<file path="config.mk">
export PLATFORM = ihp-sg13g2
export DESIGN_NAME = riscv_run_controller
export DESIGN_NICKNAME = d
export VERILOG_FILES = /design/src/rtl/riscv_run_controller.sv
export SDC_FILE = /design/constraint.sdc
export NUM_CORES = 1
export LEC_CHECK = 0
export BUFFER_PORTS_ARGS = -buffer_cell sg13g2_buf_2
export CAP_MARGIN = 20
export CORE_MARGIN = 18
export CORE_UTILIZATION = 45
export DETAILED_ROUTE_END_ITERATION = 8
export PLACE_DENSITY_LB_ADDON = 0.15
export SETUP_SLACK_MARGIN = 0.5
export SYNTH_ARGS = -nofsm -noshare
export SYNTH_HDL_FRONTEND = slang
export SYNTH_SLANG_ARGS = --single-unit
</file>
<file path="constraint.sdc">
create_clock -name clk -period 3.6 [get_ports clk]
set_input_delay 0.72 -clock clk [delete_from_list [all_inputs] [get_ports clk]]
set_output_delay 0.72 -clock clk [all_outputs]
set_load 0.005 [all_outputs]
</file>
<file path="src/rtl/riscv_run_controller.sv">
// rtl/riscv_run_controller.sv - run/reset sequencer for the single-cycle RISC-V core (optional tohost exit via RUN_CTRL_TOHOST_EN)
module riscv_run_controller #(
    parameter int XLEN            = 32,
    parameter int CNT_W           = 32,
    parameter int RST_HOLD_CYCLES = 2,
    parameter int MAX_CYCLES      = 52,
    parameter int STALL_LIMIT     = 4
) (
    input  logic             clk,
    input  logic             rst,
    input  logic             start,
    input  logic [XLEN-1:0]  pc,
`ifdef RUN_CTRL_TOHOST_EN
    input  logic             tohost_we,
    input  logic [XLEN-1:0]  tohost_data,
    output logic             pass,
    output logic [XLEN-2:0]  exit_code,
`endif
    output logic             core_rst,
    output logic             running,
    output logic             done,
    output logic             halted,
    output logic             timed_out,
    output logic [XLEN-1:0]  halt_pc,
    output logic [CNT_W-1:0] cycle_count
);

    localparam int HOLD_W  = $clog2(RST_HOLD_CYCLES + 1);
    localparam int STALL_W = $clog2(STALL_LIMIT + 1);

    localparam logic [HOLD_W-1:0]  HOLD_LAST  = HOLD_W'(RST_HOLD_CYCLES - 1);
    localparam logic [STALL_W-1:0] STALL_LAST = STALL_W'(STALL_LIMIT - 1);
    localparam logic               TO_EN      = (MAX_CYCLES != 0);
    localparam logic [CNT_W-1:0]   TO_LAST    = (MAX_CYCLES == 0) ? '0 : CNT_W'(MAX_CYCLES - 1);

    typedef enum logic [1:0] {
        HOLD    = 2'd0,
        RUN     = 2'd1,
        HALTED  = 2'd2,
        TIMEOUT = 2'd3
    } state_t;

    state_t             state;
    logic [HOLD_W-1:0]  hold_cnt;
    logic [STALL_W-1:0] stall_cnt;
    logic [XLEN-1:0]    last_pc;
    logic               last_pc_valid;

    logic match;
    logic stall_hit;
    logic to_hit;
    logic tohost_hit;

    // Halt/timeout qualifiers only feed registers, never outputs directly
    assign match     = last_pc_valid && (pc == last_pc);
    assign stall_hit = match && (stall_cnt == STALL_LAST);
    assign to_hit    = TO_EN && (cycle_count == TO_LAST);
`ifdef RUN_CTRL_TOHOST_EN
    assign tohost_hit = tohost_we && (tohost_data != '0);
`else
    assign tohost_hit = 1'b0;
`endif

    // Status flags decoded straight from the state register
    assign running = (state == RUN);
    assign done    = (state == HALTED) || (state == TIMEOUT);

    // Sequencer: hold core in reset, run and count, then latch the end condition
    always_ff @(posedge clk or posedge rst) begin
        if (rst) begin
            state         <= HOLD;
            core_rst      <= 1'b1;
            halted        <= 1'b0;
            timed_out     <= 1'b0;
            halt_pc       <= '0;
            cycle_count   <= '0;
            hold_cnt      <= '0;
            stall_cnt     <= '0;
            last_pc       <= '0;
            last_pc_valid <= 1'b0;
`ifdef RUN_CTRL_TOHOST_EN
            pass          <= 1'b0;
            exit_code     <= '0;
`endif
        end else if (start) begin
            state         <= HOLD;
            core_rst      <= 1'b1;
            halted        <= 1'b0;
            timed_out     <= 1'b0;
            halt_pc       <= '0;
            cycle_count   <= '0;
            hold_cnt      <= '0;
            stall_cnt     <= '0;
            last_pc       <= '0;
            last_pc_valid <= 1'b0;
`ifdef RUN_CTRL_TOHOST_EN
            pass          <= 1'b0;
            exit_code     <= '0;
`endif
        end else begin
            case (state)
                HOLD: begin
                    core_rst <= 1'b1;
                    if (hold_cnt == HOLD_LAST) begin
                        state    <= RUN;
                        core_rst <= 1'b0;
                        hold_cnt <= '0;
                    end else begin
                        hold_cnt <= hold_cnt + 1'b1;
                    end
                end
                RUN: begin
                    if (cycle_count != '1) begin
                        cycle_count <= cycle_count + 1'b1;
                    end
                    last_pc       <= pc;
                    last_pc_valid <= 1'b1;
                    stall_cnt     <= match ? stall_cnt + 1'b1 : '0;
                    // tohost exit outranks stall halt, which outranks timeout
                    if (tohost_hit) begin
                        state   <= HALTED;
                        halted  <= 1'b1;
                        halt_pc <= pc;
`ifdef RUN_CTRL_TOHOST_EN
                        exit_code <= tohost_data[XLEN-1:1];
                        pass      <= (tohost_data == XLEN'(1));
`endif
                    end else if (stall_hit) begin
                        state   <= HALTED;
                        halted  <= 1'b1;
                        halt_pc <= pc;
                    end else if (to_hit) begin
                        state     <= TIMEOUT;
                        timed_out <= 1'b1;
                    end
                end
                default: begin
                    // HALTED/TIMEOUT: everything frozen until start or rst
                    core_rst <= 1'b0;
                end
            endcase
        end
    end

endmodule
</file>
**Word-level counts from Yosys, hierarchy flattened**

Index checks and enable logic that the tools add are counted.

- Register bits after elaboration: 107
- Output and inout port bits: 69

- Add/subtract/negate cells: 3
- Eq/ne operators: 12
- Multiplexer cells: 31
- Reduce and logical (&&, ||, !) cells: 14

Operators by type and width:

| operator | count |
|---|---|
| 2-to-1 mux 32 bit | 8 |
| adder 32 x 1 -> 32 bit (second input constant) | 1 |
| equality test 32 bit | 1 |
| equality test 32 x 6 -> 1 bit (second input constant) | 1 |
| inequality test 32 bit (second input constant) | 1 |
| 2-to-1 mux 2 bit | 7 |
| 2-to-1 mux 1 bit | 11 |
| nonzero test 2 bit | 5 |
| 2-to-1 mux 3 bit | 3 |
| AND reduction 3 bit | 2 |
| equality test 2 x 1 -> 1 bit (second input constant) | 2 |
| equality test 2 bit (second input constant) | 2 |
| inequality test 2 bit (second input constant) | 2 |
| inequality test 4 x 2 -> 1 bit (second input constant) | 1 |
| one-hot mux 2 bit (2 select lines) | 1 |
| AND reduction 2 bit | 2 |
| adder 3 x 1 -> 3 bit (second input constant) | 1 |
| equality test 3 x 2 -> 1 bit (second input constant) | 1 |
| inequality test 3 bit (second input constant) | 1 |
| nonzero test 3 bit | 1 |
| adder 2 x 1 -> 2 bit (second input constant) | 1 |
| logical AND 1 bit | 2 |
| zero test 2 bit | 1 |
| one-hot mux 1 bit (2 select lines) | 1 |
| logical OR 1 bit | 1 |

**Depth between registers and ports, before layout**

Gate-level depths: netlist (run 1).

- Word-level depth: 6
- Depth in mapped cells: 9

**Least setup slack after synthesis (run 1)**

Ideal clock, no wire load.

- Kind: input -> register
- Start: in pc[31]
- End: reg halt_pc[1]
- Arrival time: 1.660 ns
- Required time: 3.474 ns
- Path slack: 1.814 ns
- Cell stages on the path: 8
- Buffers on the path: 2
- Path through: xnor2_1 -> nand4_1 -> nor4_1 -> and4_1 -> buf_2 -> buf_2 -> nand3_1 -> a21oi_1

- Longest elaborated chain between the ends: 5

RTL lines:

| element | RTL line | source |
|---|---|---|
| start: declaration | 12 | `input logic [XLEN-1:0] pc,` |
| equality test 32 bit | 55 | `assign match = last_pc_valid && (pc == last_pc);` |
| logical AND 1 bit | 55 |  |
| logical AND 1 bit | 56 | `assign stall_hit = match && (stall_cnt == STALL_LAST);` |
| nonzero test 2 bit (no line) | -- |  |
| AND reduction 2 bit (no line) | -- |  |
| end signal: assignment | 123 | `halt_pc <= pc;` |
| end signal: assignment | 131 | `halt_pc <= pc;` |
| end: declaration | 24 | `output logic [XLEN-1:0] halt_pc,` |

Every way passes these cells.
A chain may end at the register's enable or synchronous reset.

**Worst setup path after layout (run 1)**

- Start: in pc[1]
- End: reg halt_pc[9]

The elaborated chain is that of the path after synthesis.

==> results.md, run 1 <==
* Fraction of layout cells with a size suffix above 1 at 0.173
* Mean post-synth cell area at 16.6 um^2
* Nets at about 760
* Vertical extent of the die at 183 um
* Internal Power at between 2 and 2.5 mW
* Total via count in the routed design at 4555
* Synthesized area at just under 10000 um^2
* Fraction of post-synthesis cell area in the top cell type by area at 0.535
* Failing checks: max-fanout violations
* Ant. Diodes at 0
* Clock group share of total power at 0.347
* Reg-to-reg critical path endpoint: halt_pc[9]$_DFFE_PP0P_
* Share of the yosys chip area belonging to registers at 0.535
* Clk buf depth at 2
* Depth of the CTS H-tree at 4
* Tap cell count at 0
* Post-cts hold buffer count at 0
* Buffers inserted during post-CTS setup optimization at 0
* First-pass GRT wire length at 32000 um
* Path type of the worst min-delay path: flop to flop
* Number of cells on the worst reg-to-reg path at 8
* Worst slew pin tran at 0.379 ns
* Flip-flop and latch count after synthesis at 107
* Total Die Area at approximately 34000 um^2
* Number of violations of the max-capacitance limit at 0
* Power per standard cell area at 250 nW/um^2
* Rel. slew slack at 0.849
* Buffer cell driving the clock tree root: buf_8
* Drt via density at roughly 6.2
* Worst hold margin at ~0.28 ns
* Area after detailed placement at 10800 um^2
* Final count of negative-setup-slack endpoints at 0
* Clk slew on worst S/H paths at 0.03 ns
* Routability congestion estimate at 0.498
* Power share of the sequential group at 0.587
* Outcome: finished with violations
* Count of buffers inserted at the top-level ports at approximately 100
* Summed area of non-filler cells in the final layout at roughly 12000 um^2
* F_max at between 0.4 and 0.5 GHz
* Pin count of the biggest net entering global routing at 17
* Estimated wirelength of the detail-placed design at 16100 um
* Cts bufs inserted at 17
* CP endpoint kind: flop
* Top cells by area, synth: dfrbpq_1, a21oi_1, nand2_1
* Reg-to-Reg Start: last_pc[1]$_DFFE_PP0P_
* Overflow after GRT at 0
* Data required time of the critical path at around 3.8 ns
* Slack of the critical path at 1.52 ns
* Number of slew-limit violations in the final report at 0
* Die width at between 150 and 200 um
* Final setup TNS at 0 ns
* Iteration-0 DRC count of the detailed router at ~170
* Row count at 38
* Skew final at roughly 0.0093 ns
* Logic gate share of total power at 0.066
* Launch instance of the worst min-delay path: hold_cnt[1]$_DFFE_PP0P_
* Post-cts repair resize count at 0
* DR pass1 iterations at 4
* Flop2flop setup slack at 1.81 ns
* Total placed cells including tap cells at 710
* CTS tree: done
* Number of antenna violations at the first check in global routing at 0
* Crit Path Max Fanout at 8
* Static Leakage at about 650 nW
* Count of distinct cell types in the synthesized netlist at 31
* Hold Path End: hold_cnt[1]$_DFFE_PP0P_
* Type of the setup path with the least slack: primary input to flop
* Most repeated cell in the gate-level netlist after synthesis: dfrbpq_1
* Post-route DRC at 0
* Area of the core region at ~21000 um^2
* Sw Pwr at 0.476 mW
* Count of mapped cells out of synthesis at 590
* Cell taking the most area after synthesis: dfrbpq_1
* Clk Latency, worst-skew pair at 0.30 ns
* Drt wl/cell at 27.9 um
* Final Non-Filler Cells at 732
* Final worst-path cycle share at 0.579
* Dpl ws at 1.21 ns
* RSZ-0062 raised after global routing: false
* Number of max-fanout violations in the final report at 1
* Startpoint kind of the worst setup timing path: primary input
* Number of nets produced by synthesis at ~630
* I/O pin total at 104
* Via count of the first global-routing pass at 4753
* Proportion of total power due to net switching at 0.164
* Overall global routing resource usage at 0.0822
* Most common library cells after synthesis: dfrbpq_1, nand2_1, a21oi_1, nand3_1
* Time the final worst path needs with I/O delays and setup at 2.08 ns
* Final-report hold violation count at 0
* Primary FF master, synth: dfrbpq_1
* TritonCTS Sinks at 107
* IR drop worst, VDD at 4.66 mV
* Area growth from synthesis to layout at 18.2%
* Starting density of the core at 0.464
* Yosys warnings at 1
* Wire length after detailed routing at ~20000 um
* Number of cells traversed by the worst hold path at 2
* Data arrival, critical path at between 2 and 2.5 ns
* ANT nets after route at 0
-- worst max-delay path by stage --
stage	start	end	slack (ns)
3_3_place_gp	pc[1]	halt_pc[15]$_DFFE_PP0P_	1.32
4_1_cts	pc[1]	halt_pc[9]$_DFFE_PP0P_	1.51
5_1_grt	pc[1]	halt_pc[9]$_DFFE_PP0P_	1.37
6_report	pc[1]	halt_pc[9]$_DFFE_PP0P_	1.52
2_1_floorplan	rst	core_rst$_DFFE_PP1P_	0.83
3_5_place_dp	pc[1]	halt_pc[9]$_DFFE_PP0P_	1.21
-- critical path: stages --
cell and delay (ns):
buf_2 0.07, xnor2_1 0.11, nand4_1 0.17, nor3_1 0.25, nand4_1 0.31, buf_1 0.22, buf_1 0.19, o21ai_1 0.13
a21oi_1 0.08
-- sequential cells by signal, summed over array words and instances (netlist names) --
name / flops
hold_cnt: 2
last_pc_valid: 1
core_rst: 1
state: 2
timed_out: 1
stall_cnt: 3
halt_pc: 32
halted: 1
last_pc: 32
cycle_count: 32
-- cells in the final DEF, fill, tap and decap left out, drive strengths merged --
master,n
buf,184
dfrbpq,107
nand2,81
a21oi,79
nand3,45
nor2,37
o21ai,37
xnor2,36
inv,21
nor3,20
nand4,17
xor2,14
nor4,11
and4,9
nor2b,7
and3,6
nand2b,5
and2,5
or2,4
a22oi,2
a21o,2
a221oi,1
or4,1
mux2,1
-- power groups by stage --
stage / combinational [mW] / sequential, mW / clock, mW
global route: 0.215 / 1.70 / 1.06
floorplan: 0.120 / 1.71 / 0
global placement: 0.187 / 1.71 / 0
finish: 0.191 / 1.70 / 1.00
detailed placement: 0.191 / 1.71 / 0
CTS: 0.192 / 1.70 / 1.02
-- logic make-up after synthesis --
kind of cell              Yosys count  share of synthesized area
xor gates and xnor gates           50                     0.0741
buffers and inverters              63                     0.0497
DFF                               107                      0.535
muxes                               1                    0.00185
AOI/OAI and AO/OA                 121                      0.114
and+or+nand+nor                   248                      0.225
-- routing by layer --
metal	wire (um)	part of all wire	track usage	vias up
Metal1	-	-	-	2385
Metal2	10700	0.52	0.200	2107
Metal3	9390	0.46	0.135	55
Metal4	326	0.016	0.000801	8
Metal5	43	0.0021	0	-
-- stage by stage --
| step | total power [mW] | util |
|---|---|---|
| 2_1_floorplan | 1.83 | - |
| 3_3_place_gp | 1.90 | 0.512 |
| 3_5_place_dp | 1.90 | 0.512 |
| 4_1_cts | 2.91 | 0.548 |
| 5_1_grt | 2.98 | 0.548 |
| 6_report | 2.89 | 0.548 |
-- cell type report --
type	count	area, um^2
Sequential cell	107	5240
Clock buffer	17	749
Timing Repair Buffer	167	1400
Fill cell	1183	9530
Multi-Input combinational cell	420	4060
Clock inverter	5	27.2
Inverter	16	92.5
Power figures use the tool's default switching activity.
==> inputs of run 2 (changes only) <==
- clock period: 3.6 -> 2.1 ns (I/O delays scaled with it)
==> results.md, run 2 (synthesis results as in run 1) <==
* Area of the core region at 21100 um^2
* F_max at 0.676 GHz
* Area after detailed placement at 10800 um^2
* Grt Metal4 use at 0
* Overall global routing resource usage at 0.0821
* Worst slew pin tran at between 0.3 and 0.4 ns
* Final-report hold violation count at 0
* Fraction of layout cells with a size suffix above 1 at 0.188
* Filler Cell Count at ~1200
* Crit Path Max Fanout at 7
* Dominant delay contributor by cell family on the critical path: simple AND/OR/NAND/NOR gates
* Starting density of the core at 0.464
* Outcome: finished with violations
* ANT nets after route at 0
* Rel. slew slack at 0.842
* Post-route DRC at 0
* Number of buffers and inverters on the critical path at 2
* Type of the setup path with the least slack: primary input to flop
* Overall power at around 5.0 mW
* Data required time of the critical path at 2.26 ns
* Drt wl/cell at 27.2 um
* Time the final worst path needs with I/O delays and setup at 1.48 ns
* Iteration-0 DRC count of the detailed router at about 240
* Final worst-path cycle share at 0.704
* Number of max-fanout violations in the final report at 1
* Pin count of the biggest net entering global routing at 17
* Data arrival, critical path at 1.64 ns
* Count of buffers inserted at the top-level ports at 103
* Wire length after detailed routing at 20100 um
* Slowest stage cell, crit path: and4_2
* Ant. Diodes at 0
* Number of antenna violations at the first check in global routing at 0
* Post-cts hold buffer count at 0
* Metal2 Use GR at 0.198
* DR pass1 iterations at 4
* Estimated wirelength of the detail-placed design at roughly 16000 um
* Die width at 183 um
* Power per standard cell area at 424 nW/um^2
* Clk slew on worst S/H paths at approximately 0.030 ns
* Drt via density at 6.19
* Overflow after GRT at 0
* Tap cell count at 0
* Failing checks: max-fanout violations
* RSZ-0062 raised after global routing: false
* Path type of the worst min-delay path: flop to flop
* CP endpoint kind: flop
* Cell Chain, Critical Path: buf_2 > nand2b_1 > nand4_1 > nor4_2 > and4_2 > buf_1 > nand3_1 > a21oi_1
* TritonCTS Sinks at around 110
* Most congested layer reported by global routing: Metal2
* CTS tree: done
* Utilization after layout at 0.553
* Final count of negative-setup-slack endpoints at 0
* Cts bufs inserted at 17
* IR drop worst, VDD at 3.84 mV
* Global Route Metal3 Usage at 0.137
* Total via count in the routed design at 4579
* Skew final at 0.0127 ns
* Buffer cell driving the clock tree root: buf_8
* Leading cell type in the layout, fill and taps excluded: buf_2
* Vertical extent of the die at 183 um
* Startpoint kind of the worst setup timing path: primary input
* Number of slew-limit violations in the final report at 0
* Total Die Area at 33700 um^2
* Via count of the first global-routing pass at 4813
* Top library cells by usage in the layout, fill and taps aside: buf_2, dfrbpq_1, nand2_1
* Routability congestion estimate at around 0.5
* Largest registers: cycle_count: 32 flops, halt_pc: 32 flops, last_pc: 32 flops
* Final setup TNS at 0 ns
* Highest cell delay on the worst timing path at 0.29 ns
* Area growth from synthesis to layout at 19.3%
* First-pass GRT wire length at ~32000 um
* Number of violations of the max-capacitance limit at 0
* Nets at ~770
* Summed area of non-filler cells in the final layout at 11700 um^2
* Clk buf depth at 2
* Row count at 38
* Clk Latency, worst-skew pair at 0.30 ns
* Static Leakage at 642 nW
* Depth of the CTS H-tree at 4
* I/O pin total at 104
## run 2: changes by cell type in the layout (fill, tap and decap cells not counted), sizes merged
cell,previous run,this run
buf,184,192
## run 2: cell type report
class | instances | area, um^2 | area share
multi-input combinational | 420 | 4080 | 0.349
inverter | 16 | 94.3 | 0.00808
clock buffer | 17 | 749 | 0.0642
clock inverter | 5 | 27.2 | 0.00233
sequential | 107 | 5240 | 0.449
timing repair buffer | 175 | 1480 | 0.127
## run 2: metal layers
metal,routed length [um],up-vias
Metal5,18,-
Metal4,518,2
Metal3,9380,70
Metal2,10200,2103
Metal1,-,2404
## run 2: stage by stage
| stage | cells | setup slack (ns) | hold slack (ns) |
|---|---|---|---|
| final | 740 | 0.622 | 0.278 |
| after global routing | 740 | 0.503 | 0.283 |
| after CTS | 738 | 0.517 | 0.276 |
| after detailed placement | 714 | 0.259 | 0.266 |
| after global placement | 714 | 0.270 | 0.264 |
| after floorplan | 590 | 0.535 | 0.254 |
## run 2: timing repair
action	in CTS	in global routing
hold endpoints to repair	0	0
setup buffers	2	2
pin swaps	1	3
gates resized for setup	0	7
setup endpoints to repair	5	41
## run 2: final timing paths
check	slack (ns)	to	cells after the start	start
setup / recovery	0.62	halt_pc[5]$_DFFE_PP0P_	8	pc[14]
hold / removal	0.28	hold_cnt[1]$_DFFE_PP0P_	2	hold_cnt[1]$_DFFE_PP0P_
setup reg to reg	0.62	halt_pc[5]$_DFFE_PP0P_	7	last_pc[27]$_DFFE_PP0P_
hold reg to reg	0.28	hold_cnt[1]$_DFFE_PP0P_	2	hold_cnt[1]$_DFFE_PP0P_
max in group asynchronous	1.14	cycle_count[31]$_DFFE_PP0P_	5	rst
min in group asynchronous	0.56	last_pc[8]$_DFFE_PP0P_	3	rst
## run 2: power breakdown
part	switching [mW]	internal, mW
sequential	0.0366	2.87
combinational	0.203	0.123
clock	0.573	1.15
## run 2: worst min-delay path: stages (launching register included)
cell	delay (ns)
dfrbpq_1	0.18
nand2b_1	0.04
a21oi_1	0.03
==> inputs of run 3 (changes only) <==
- clock period: 2.1 -> 1.45 ns (I/O delays scaled with it)
==> results.md, run 3 (synthesis results as in run 1) <==
* Final Non-Filler Cells at 878
* First-pass GRT wire length at between 30000 and 40000 um
* Estimated wirelength of the detail-placed design at 17300 um
* Metal3 wirelength from detailed routing at 9660 um
* Die width at 183 um
* Area after detailed placement at 11500 um^2
* Count of buffers inserted at the top-level ports at 103
* ANT nets after route at 0
* Sw Pwr at 1.33 mW
* RSZ-0062 raised after global routing: true
* Tap cell count at 0
* Highest routed layer: Metal5
* Crit Path Max Fanout at 8
* Clk slew on worst S/H paths at ~0.03 ns
* IR drop worst, VDD at 12.4 mV
* Clk Latency, worst-skew pair at 0.30 ns
* Static Leakage at between 500 and 600 nW
* Post-cts hold buffer count at 0
* Vertical extent of the die at 183 um
* Startpoint kind of the worst setup timing path: flop
* Internal Power at 6.34 mW
* TritonCTS Sinks at 107
* Total placed cells including tap cells at around 770
* Data arrival, critical path at 1.58 ns
* Number of max-fanout violations in the final report at 1
* Worst slew pin tran at 0.249 ns
* Final count of negative-setup-slack endpoints at 0
* Data required time of the critical path at 1.63 ns
* Area of the core region at 21100 um^2
* Drt via density at 6.01
* Depth of the CTS H-tree at 4
* Clock group share of total power at 0.340
* Logic gate share of total power at 0.109
* Ant. Diodes at 0
* Top library cells by usage in the layout, fill and taps aside: buf_1, buf_2, dfrbpq_1
* Metal2 Wirelength at 13600 um
* Timing endpoint of the critical path: halt_pc[17]$_DFFE_PP0P_
* Time the final worst path needs with I/O delays and setup at approximately 1.4 ns
* F_max at around 0.71 GHz
* Skew final at approximately 0.0042 ns
* Path type of the worst min-delay path: primary input to flop
* DR pass1 iterations at 4
* Wire length after detailed routing at 24200 um
* Summed area of non-filler cells in the final layout at 14400 um^2
* Power share of the sequential group at 0.551
* Area growth from synthesis to layout at 47.4%
* Power per standard cell area at 532 nW/um^2
* Final worst-path cycle share at 0.968
* CTS tree: done
* Number of antenna violations at the first check in global routing at 0
* Row count at 38
* Final-report hold violation count at 0
* Number of cells on the worst reg-to-reg path at 8
* Drt wl/cell at 27.6 um
* Leading cell type in the layout, fill and taps excluded: buf_1
* Nets at 900
* CP endpoint kind: flop
* Fraction of layout cells with a size suffix above 1 at 0.355
* Via count of the first global-routing pass at 5367
* Starting density of the core at 0.464
* Clk buf depth at 2
* Iteration-0 DRC count of the detailed router at 317
* Buffer cell driving the clock tree root: buf_8
* Routability congestion estimate at about 0.51
* Failing checks: max-fanout violations
* Type of the setup path with the least slack: flop to flop
* Setup crit start: last_pc[27]$_DFFE_PP0P_
* Overall power at roughly 7.7 mW
* Largest registers: cycle_count: 32 flops, halt_pc: 32 flops, last_pc: 32 flops
* Rel. slew slack at 0.901
* Outcome: finished with violations
* Reg-to-reg critical path endpoint: halt_pc[17]$_DFFE_PP0P_
* Overall global routing resource usage at 0.0958
* I/O pin total at 104
* Overflow after GRT at 0
* Total Die Area at 33700 um^2
* Total via count in the routed design at 5280
* Post-route DRC at 0
* Number of violations of the max-capacitance limit at 0
* Pin count of the biggest net entering global routing at 17
* Reg-to-Reg Start: last_pc[27]$_DFFE_PP0P_
* Proportion of total power due to net switching at 0.173
* WL Metal4 at 983 um
* Number of slew-limit violations in the final report at 0
* Cts bufs inserted at 17
* Flop2flop setup slack at around 0.047 ns
-- run 3: area by class of cell --
class	instances	area, um^2
sequential	107	5310
clock buffer	27	822
clock inverter	5	27.2
fill	978	6670
inverter	16	111
timing repair buffer	303	3750
multi-input combinational	420	4410
-- run 3: how the worst min path moves through the flow --
stage / slack [ns] / startpoint / to / depth (start not counted)
after global placement: 0.26 / hold_cnt[1]$_DFFE_PP0P_ / hold_cnt[1]$_DFFE_PP0P_ / 2
after detailed placement: 0.28 / halted$_DFFE_PP0P_ / halted$_DFFE_PP0P_ / 2
after CTS: 0.17 / start / halt_pc[31]$_DFFE_PP0P_ / 2
after floorplan: 0.25 / hold_cnt[1]$_DFFE_PP0P_ / hold_cnt[1]$_DFFE_PP0P_ / 2
after global routing: 0.17 / start / halt_pc[31]$_DFFE_PP0P_ / 2
final: 0.18 / start / halt_pc[31]$_DFFE_PP0P_ / 2
-- run 3: layer usage --
layer | track usage | vias to the layer above
Metal5 | 0 | -
Metal4 | 0.00587 | 4
Metal3 | 0.138 | 135
Metal2 | 0.253 | 2462
Metal1 | - | 2679
-- run 3: stage by stage --
step / hold slack [ns] / util / setup slack (ns) / setup TNS (ns)
after detailed placement: 0.276 / 0.545 / -0.162 / -4.44
after global routing: 0.172 / 0.684 / -0.0557 / -0.575
after CTS: 0.169 / 0.641 / 0.0531 / 0
after global placement: 0.265 / 0.545 / -0.131 / -3.14
final: 0.181 / 0.684 / 0.0467 / 0
after floorplan: 0.254 / - / 0.130 / 0
-- run 3: worst max-delay path: stages, from the launching register on --
cell and delay [ns]:
dfrbpq_1 0.19, nand2b_1 0.09, nand4_1 0.18, nor4_2 0.20, nand4_1 0.19, buf_4 0.15, buf_8 0.09, o21ai_1 0.11
a21oi_2 0.08
-- run 3: timing repair --
| item | CTS | global route |
|---|---|---|
| setup buffers | 46 | 26 |
| pin swaps | 59 | 49 |
| endpoints found under the hold margin | 0 | 0 |
| setup endpoints to repair | 123 | 130 |
| resized for setup | 143 | 85 |
-- run 3: power groups by stage --
stage / sequential (mW) / combinational [mW] / clock, mW
2_1_floorplan: 4.23 / 0.307 / 0
3_3_place_gp: 4.25 / 0.501 / 0
3_5_place_dp: 4.25 / 0.510 / 0
4_1_cts: 4.22 / 0.724 / 2.65
5_1_grt: 4.23 / 0.903 / 2.77
6_report: 4.22 / 0.834 / 2.61
